[src/rtl/hazard_unit.sv]
// Pipeline hazard controller: load-use, taken-branch and memory-wait stall/flush sequencing.
// Optional perf counters are enabled with `define HAZARD_PERF_CNT_EN.
`ifndef XLEN
`define XLEN 32
`endif
`ifndef LOAD
`define LOAD 7'b0000011
`endif

module hazard_unit #(
  parameter int XLEN              = `XLEN,
  parameter int LOAD_STALL_CYCLES = 1,
  parameter int FLUSH_CYCLES      = 1,
  parameter int FLUSH_STAGES      = 2
) (
  input  logic                    i_clk,
  input  logic                    i_rst,
  input  logic [XLEN-1:0]         i_if_id_instr,
  input  logic [XLEN-1:0]         i_id_ex_instr,
  input  logic                    i_taken_branch,
  input  logic                    i_mem_busy,
  output logic [4:0]              o_halt,
  output logic                    o_bubble_ex,
  output logic [FLUSH_STAGES-1:0] o_flush,
  output logic                    o_busy,
  output logic [31:0]             o_stall_count,
  output logic [15:0]             o_flush_count
);

  generate
    if (LOAD_STALL_CYCLES < 1 || LOAD_STALL_CYCLES > 15) begin : g_bad_lsc
      $error("hazard_unit: LOAD_STALL_CYCLES must be 1..15");
    end
    if (FLUSH_CYCLES < 1 || FLUSH_CYCLES > 15) begin : g_bad_fc
      $error("hazard_unit: FLUSH_CYCLES must be 1..15");
    end
    if (FLUSH_STAGES < 1) begin : g_bad_fs
      $error("hazard_unit: FLUSH_STAGES must be at least 1");
    end
    if (XLEN < 32) begin : g_bad_xlen
      $error("hazard_unit: XLEN must be at least 32");
    end
  endgenerate

  localparam logic [6:0] OPC_LOAD   = `LOAD;
  localparam logic [6:0] OPC_STORE  = 7'b0100011;
  localparam logic [6:0] OPC_BRANCH = 7'b1100011;
  localparam logic [6:0] OPC_OP     = 7'b0110011;
  localparam logic [6:0] OPC_LUI    = 7'b0110111;
  localparam logic [6:0] OPC_AUIPC  = 7'b0010111;
  localparam logic [6:0] OPC_JAL    = 7'b1101111;

  localparam logic [3:0] LSC_INIT = 4'(LOAD_STALL_CYCLES - 1);
  localparam logic [3:0] FC_INIT  = 4'(FLUSH_CYCLES - 1);

  typedef enum logic [1:0] {
    S_IDLE,
    S_LOAD_STALL,
    S_FLUSH,
    S_MEM_WAIT
  } state_t;

  state_t     r_state, w_state_nxt;
  logic [3:0] r_cnt, w_cnt_nxt;

  // Load-use detection on the decode/execute instruction pair
  logic [6:0] w_id_op;
  logic [4:0] w_rd;
  logic       w_use_rs1, w_use_rs2, w_lu;
  logic       w_unused;

  assign w_id_op   = i_if_id_instr[6:0];
  assign w_rd      = i_id_ex_instr[11:7];
  assign w_use_rs1 = !(w_id_op == OPC_LUI || w_id_op == OPC_AUIPC || w_id_op == OPC_JAL);
  assign w_use_rs2 = (w_id_op == OPC_OP) || (w_id_op == OPC_STORE) || (w_id_op == OPC_BRANCH);
  assign w_lu      = (i_id_ex_instr[6:0] == OPC_LOAD) && (w_rd != 5'd0) &&
                     ((w_use_rs1 && i_if_id_instr[19:15] == w_rd) ||
                      (w_use_rs2 && i_if_id_instr[24:20] == w_rd));
  assign w_unused  = ^{i_if_id_instr[XLEN-1:25], i_if_id_instr[14:7], i_id_ex_instr[XLEN-1:12]};

  always_ff @(posedge i_clk or negedge i_rst) begin
    if (!i_rst) begin
      r_state <= S_IDLE;
      r_cnt   <= 4'd0;
    end else begin
      r_state <= w_state_nxt;
      r_cnt   <= w_cnt_nxt;
    end
  end

  // Events preempt in fixed priority; FLUSH ignores load-use since those instrs are squashed
  always_comb begin
    w_state_nxt = r_state;
    w_cnt_nxt   = r_cnt;
    if (i_mem_busy) begin
      w_state_nxt = S_MEM_WAIT;
    end else if (i_taken_branch) begin
      w_state_nxt = S_FLUSH;
      w_cnt_nxt   = FC_INIT;
    end else if (w_lu && (r_state == S_IDLE || r_state == S_LOAD_STALL)) begin
      w_state_nxt = S_LOAD_STALL;
      w_cnt_nxt   = LSC_INIT;
    end else begin
      case (r_state)
        S_LOAD_STALL, S_FLUSH: begin
          if (r_cnt == 4'd0) w_state_nxt = S_IDLE;
          else               w_cnt_nxt   = r_cnt - 4'd1;
        end
        S_MEM_WAIT: w_state_nxt = S_IDLE;
        default:    w_state_nxt = S_IDLE;
      endcase
    end
  end

  always_comb begin
    o_halt      = 5'b00000;
    o_bubble_ex = 1'b0;
    o_flush     = '0;
    case (r_state)
      S_LOAD_STALL: begin
        o_halt      = 5'b11000;
        o_bubble_ex = 1'b1;
      end
      S_FLUSH:    o_flush = '1;
      S_MEM_WAIT: o_halt  = 5'b11110;
      default:    ;
    endcase
  end

  assign o_busy = (r_state != S_IDLE);

`ifdef HAZARD_PERF_CNT_EN
  logic [31:0] r_stall_count;
  logic [15:0] r_flush_count;
  logic        w_flush_evt;

  // A branch while already flushing restarts the count and counts as a new flush
  assign w_flush_evt = i_taken_branch && !i_mem_busy;

  always_ff @(posedge i_clk or negedge i_rst) begin
    if (!i_rst) begin
      r_stall_count <= 32'd0;
      r_flush_count <= 16'd0;
    end else begin
      if (o_halt != 5'b00000 && r_stall_count != 32'hFFFF_FFFF)
        r_stall_count <= r_stall_count + 32'd1;
      if (w_flush_evt && r_flush_count != 16'hFFFF)
        r_flush_count <= r_flush_count + 16'd1;
    end
  end

  assign o_stall_count = r_stall_count;
  assign o_flush_count = r_flush_count;
`else
  assign o_stall_count = 32'd0;
  assign o_flush_count = 16'd0;
`endif

endmodule
[config.mk]
export PLATFORM = asap7
export DESIGN_NAME = hazard_unit
export DESIGN_NICKNAME = d
export VERILOG_FILES = /design/src/rtl/hazard_unit.sv
export SDC_FILE = /design/constraint.sdc
export NUM_CORES = 1
export LEC_CHECK = 0
export ABC_AREA = 1
export BUFFER_PORTS_ARGS = -buffer_cell BUFx4_ASAP7_75t_R
export CAP_MARGIN = 0
export CORE_MARGIN = 1
export CORE_UTILIZATION = 30
export CORNER = WC
export CTS_BUF_LIST = BUFx8_ASAP7_75t_R BUFx16f_ASAP7_75t_R
export DETAILED_ROUTE_END_ITERATION = 6
export PLACE_DENSITY_LB_ADDON = 0.25
export SYNTH_ARGS = -nofsm -noshare
export SYNTH_HDL_FRONTEND = slang
export SYNTH_SLANG_ARGS = --single-unit
[constraint.sdc]
# times in ps, capacitances in fF
create_clock -name i_clk -period 370 [get_ports i_clk]
set_clock_uncertainty 20 [all_clocks]
set_input_delay 37 -clock i_clk [delete_from_list [all_inputs] [get_ports i_clk]]
set_output_delay 37 -clock i_clk [all_outputs]
set_load 3 [all_outputs]
== Word level (Yosys, flattened, before mapping) ==
Index checks and enable logic that the tools add are counted.

* Register bits after elaboration: 6
* Bits in latches: 0
* Bits in writable memories: 0
* Memory bits (read-only): 0
* Input port bits: 68
* Output and inout bits: 57
* Logic and storage cells: 49
* Memories: 0

* $add $sub $neg: 1
* $mul: 0
* Div/mod/pow operators: 0
* Order comparisons: 0
* Eq/ne operators: 14
* Shift operators: 0
* Mux-type cells: 12
* Bitwise gates (word level): 1
* Reduce and logical (&&, ||, !) cells: 19

{| class="wikitable"
|+ Operator list
! operator !! count
|-
| $eq 7x6->1 const B || 3
|-
| $mux 4 || 4
|-
| $eq 7x7->1 const B || 2
|-
| $mux 2 || 6
|-
| $eq 5x5->1 || 2
|-
| $pmux 5 s2 || 1
|-
| $eq 7x2->1 const B || 1
|-
| $eq 7x5->1 const B || 1
|-
| $logic_or 1x1->1 || 6
|-
| $logic_and 1x1->1 || 5
|-
| $ne 5x5->1 const B || 1
|-
| $reduce_bool 5->1 || 1
|-
| $eq 2x2->1 const B || 2
|-
| $logic_not 4->1 || 1
|-
| $sub 4x1->4 const B || 1
|-
| $ne 3x3->1 const B || 1
|-
| $reduce_and 3->1 || 1
|-
| $reduce_bool 3->1 || 1
|-
| $eq 2x1->1 const B || 1
|-
| $logic_not 2->1 || 1
|-
| $reduce_bool 2->1 || 1
|-
| $reduce_or 2->1 || 1
|-
| $logic_not 1->1 || 1
|-
| $mux 1 || 1
|-
| $not 1->1 || 1
|}

== Depth between registers and ports, before layout ==
* Word-level depth: 11
* Depth in mapped cells: 10
* Mapped depth without buffers: 10

== Worst setup path before layout ==
OpenSTA, ideal clock, no wires.

* Path kind: reg2reg
* Start point: register r_state[1]
* End point: register r_cnt[0]
* Setup time: 36.0 ps
* Arrival time: 338.5 ps
* Data required time: 314.0 ps
* Path slack: -24.5 ps
* Cell stages (with the launch flop): 10
* Buffers on the path: 1
* Clock period less this slack: 394.5 ps
* Cells stage by stage: DFFASRHQNx1 > BUFx6f > AND2x4 > AND4x1 > NAND2x1 > INVx2 > AOI21x1 > AOI21x1 > NAND2x1 > NAND2x2

* Longest elaborated chain between the ends: 5
* Elaborated cells between the ends (all ways): 11
* Those cells by class: eq/ne: 3; mux: 2; reduce/logical: 6

{| class="wikitable"
|+ RTL lines
! what !! RTL line !! source
|-
| start: declaration || 63 || <nowiki>state_t r_state, w_state_nxt;</nowiki>
|-
| start signal: assignment || 86 || <nowiki>r_state <= w_state_nxt;</nowiki>
|-
| $eq 2x1->1 or $logic_not 2->1 (tied branches) || 100, 104 ||
|-
| $logic_or 1x1->1 || 100 || <nowiki>end else if (w_lu && (r_state == S_IDLE || r_state == S_LOAD_STALL)) begin</nowiki>
|-
| $logic_and 1x1->1 || 100 ||
|-
| $ne 3x3->1 (no line) (tied with other cells) || - ||
|-
| $reduce_and 3->1 (no line) or $mux 4 (tied branches) || - ||
|-
| end signal: assignment || 87 || <nowiki>r_cnt <= w_cnt_nxt;</nowiki>
|-
| end: declaration || 64 || <nowiki>logic [3:0] r_cnt, w_cnt_nxt;</nowiki>
|}

Parallel ways exist; a longest one is shown, timed or not.
A chain may end at the register's enable or synchronous reset.

== Worst setup path after layout ==
* Start point: register r_state[1]
* End point: register r_cnt[3]

Same word-level chain as after synthesis.

==> summary by stage <==
Yosys
Of the synthesized area, sequential elements account for 0.144. The number of different library cells in the post-synthesis netlist is 28. A synthesized cell averages 0.105 sq um. Sorting the synthesized cells by area gives the leading types as BUFx2_ASAP7_75t_R 24%, DFFASRHQNx1_ASAP7_75t_R 14%, NAND2x1_ASAP7_75t_R 8.8%. The area share of the largest cell type after synthesis is 0.244. The Yosys warning count is 1.

The synthesized netlist cell count is 151. The synthesized netlist occupies a cell area of 15.8 sq um. Synthesis inferred 6 register bits. The leading area contributor after synthesis is BUFx2_ASAP7_75t_R.

STA
Setup repair after global routing could not meet its margin everywhere. The hold violation count in the final report was 0. Setup violations remaining at the end of the flow were counted as 4.

The final period utilization is 1.09. For the pin with the worst max-slew slack, the measured transition is 71.6 ps. The count of pins over their slew limit is 0. After layout, the worst setup slack is -32.6 ps.

Summed over all failing endpoints, the final setup total negative slack is -126 ps. The worst relative slew slack is 0.776. Derived from the worst setup path, the maximum achievable clock frequency is 2.48 GHz.

The post-route minimum period is 403 ps.

Clock network
The CTS clock-pin slew for the worst setup and hold paths is 14 ps. TritonCTS built the clock tree. The master cell of the clock root buffer is BUFx8_ASAP7_75t_R.

Counting every sink on the clock net gives 6. The CTS buffer count is 3. The clock passes through at most 2 buffers. The insertion delay of the later-clocked pin in the worst-skew pair is 58 ps. CTS built an H-tree with a depth of 1.

Setup path
The critical path contains buffers and inverters numbering 2 combined. The critical path start-end classification is flop to flop. The kind of cell adding the most delay to the critical path is simple AND/OR/NAND/NOR gates. On the critical path, the stage with the largest delay is an instance of DFFASRHQNx1_ASAP7_75t_R. The required time of the critical path is 377 ps. Traced cell by cell, the critical path runs through BUFx3 -> AND2x6 -> NOR2x1 -> AO21x1 -> INVx1 -> NOR3x1 -> OAI21x1 -> NAND2x2. The arrival time of the worst setup path is 409 ps. Of all nets on the critical path, the largest fanout is 4. On the worst path, the slowest cell contributes a delay of 107 ps. The worst setup path is launched from a flop. STA classifies the critical path endpoint as a flop.

Finish
Of the cells placed in the final design, the portion with a size suffix greater than 1 is 0.389. The number of nets in the layout is 273. The number of antenna diodes in the final layout is 0. The number of standard cells in the final layout excluding fillers is 255. The signed area change from the synthesized netlist to the final layout is 32.6%. Measured on the finished design, the core utilization comes to 0.414.

Drt
For this block, the initial DRC count from the detailed router was 3. The remaining design rule violation count is 0. The mean routed wirelength per cell is 1.08 microns. In the routed layout, each cell is associated on average with a via count of 4.22. The pre-antenna-repair detailed-routing pass consisted of 2 iterations.

The routed layout has 1075 vias. Summed over all layers, the routed wires come to 275 microns. The final antenna-violating net count is 0.

Global routing
The wire length of the first global-routing pass is 454 microns. The total routing resource utilization after global routing is 0.0416. The overflow left after global routing is 0. The via count of the first global-routing pass is 1164.

The largest net degree at the start of global routing is 8.

Status
The checks that failed: setup timing. The run finished, with violations left.

Floorplan
The floorplan step defined a die boundary enclosing 85.9 sq um. For this configuration, the core starts out at a cell density of 0.312. The die boundary height is 9.27 microns. For this design the top-level I/O count stands at 125. The floorplan row count is 26. The area of the core region is 50.8 sq um.

The floorplan step set the die width to 9.27 microns.

Placement
The global placer's final weighted congestion is 0.492. The count of buffers added on input and output ports is 40. The number of cells in the design after placement is 249. The detailed-placement wirelength estimate is 270 microns.

Hold path
The worst hold path belongs to the class input port to asynchronous set/reset pin.

Pwr
The post-layout total power is 128 uW. The total power divided by cell area is 6080 nW/um^2. The worst voltage drop across the vdd grid is 1.16 mV. In this run the static leakage power is 0.206 uW.

Flow run
The tool flagged a number of max-cap violations equal to 0.
## flip-flops by register name, indices dropped and copies added (netlist names)
| register | flops |
|---|---|
| r_cnt | 4 |
| r_state | 2 |
## what timing repair did
action / CTS / global route
pin swaps: 3 / 10
setup endpoints to repair: 6 / 8
gates resized for setup: 0 / 0
setup buffers: 0 / 1
hold buffers: 2 / 0
endpoints found under the hold margin: 6 / 0
## worst register-to-register path, stage delays in order (launching register included)
cell and delay [ps]:
DFFASRHQNx1_ASAP7_75t_R 107, BUFx3_ASAP7_75t_R 42, AND2x6_ASAP7_75t_R 35, NOR2x1_ASAP7_75t_R 14, AO21x1_ASAP7_75t_R 35, INVx1_ASAP7_75t_R 24
NOR3x1_ASAP7_75t_R 43, OAI21x1_ASAP7_75t_R 30, NAND2x2_ASAP7_75t_R 22
## placed cells by master (no fill, tap or decap), drive strengths merged
| cell type | synthesis | routed |
|---|---|---|
| NOR2 | 12 | 12 |
| XNOR2 | 5 | 5 |
| AOI21 | 4 | 4 |
| INV | 12 | 12 |
| OAI21 | 8 | 8 |
| NOR3 | 4 | 4 |
| AO21 | 1 | 1 |
| TIEHI | 1 | 6 |
| XOR2 | 8 | 8 |
| AND3 | 1 | 1 |
| NAND3 | 1 | 1 |
| AND2 | 7 | 7 |
| BUF | 55 | 54 |
| OR3 | 2 | 2 |
| DFFASRHQN | 6 | 6 |
| AND4 | 1 | 1 |
| NAND2 | 20 | 20 |
| TIELO | 1 | 49 |
| OR2 | 2 | 2 |
## area by class of cell
class / instances / area [sq um]
Inverter: 12 / 0.569
Timing Repair Buffer: 51 / 4.90
Tie cell: 55 / 2.41
Clock buffer: 3 / 0.525
Fill cell: 303 / 29.8
Tap cell: 52 / 1.52
Multi-Input combinational cell: 76 / 8.82
Sequential cell: 6 / 2.27
## report_power, final
group	switching [uW]	leakage (uW)	internal, uW
Sequential	3.10	0.0139	20.2
Combinational	39.0	0.182	38.1
Clock	5.66	0.00990	21.4
Total	47.8	0.206	79.7
## cells in the mapped netlist, drive strengths merged
| cell type | instances |
|---|---|
| BUF | 55 |
| NAND2 | 20 |
| INV | 12 |
| NOR2 | 12 |
| OAI21 | 8 |
| XOR2 | 8 |
| AND2 | 7 |
| DFFASRHQN | 6 |
| XNOR2 | 5 |
| AOI21 | 4 |
| NOR3 | 4 |
| OR2 | 2 |
| OR3 | 2 |
| AND3 | 1 |
| AND4 | 1 |
| AO21 | 1 |
| NAND3 | 1 |
| TIEHI | 1 |
| TIELO | 1 |
## layer usage
metal | part of all wire | wire length, microns | GRT usage
M2 | 0.33 | 92 | 0.0753
M5 | 0.11 | 29 | 0.0345
M3 | 0.42 | 116 | 0.0728
M4 | 0.13 | 37 | 0.0250
M6 | 0 | 0 | 0
M7 | 0 | 0 | 0
## per-stage QoR
| stage | cell area, sq um | setup WS [ps] | hold WS (ps) |
|---|---|---|---|
| 2_1_floorplan | 18.2 | -20.5 | -11.2 |
| 5_1_grt | 21.0 | -48.5 | 12.9 |
| 6_report | 21.0 | -32.6 | 9.63 |
| 3_3_place_gp | 20.3 | -33.4 | 20.6 |
| 3_5_place_dp | 20.3 | -34.2 | 20.6 |
| 4_1_cts | 20.9 | -33.5 | 10.2 |
## logic make-up (layout without fill, tap and decap cells)
group,after synthesis,after routing,synth area share
flip-flops,6,6,0.144
AND/OR/NAND/NOR,50,50,0.328
XOR/XNOR,13,13,0.135
buffers and inverters,67,66,0.294
AO/OA/AOI/OAI,13,13,0.0938
other,2,55,0.00552
## final timing paths
| kind | depth (start not counted) | end | from | slack [ps] |
|---|---|---|---|---|
| max | 8 | r_cnt[3] | r_state[1] | -33 |
| min | 3 | r_cnt[0] | i_rst | 10 |
| max reg2reg | 8 | r_cnt[3] | r_state[1] | -33 |
| min reg2reg | 3 | r_cnt[3] | r_cnt[3] | 89 |
| max in group asynchronous | 3 | r_state[1] | i_rst | 307 |
| min in group i_clk | 3 | r_state[0] | i_mem_busy | 14 |
Power figures use the tool's default switching activity.
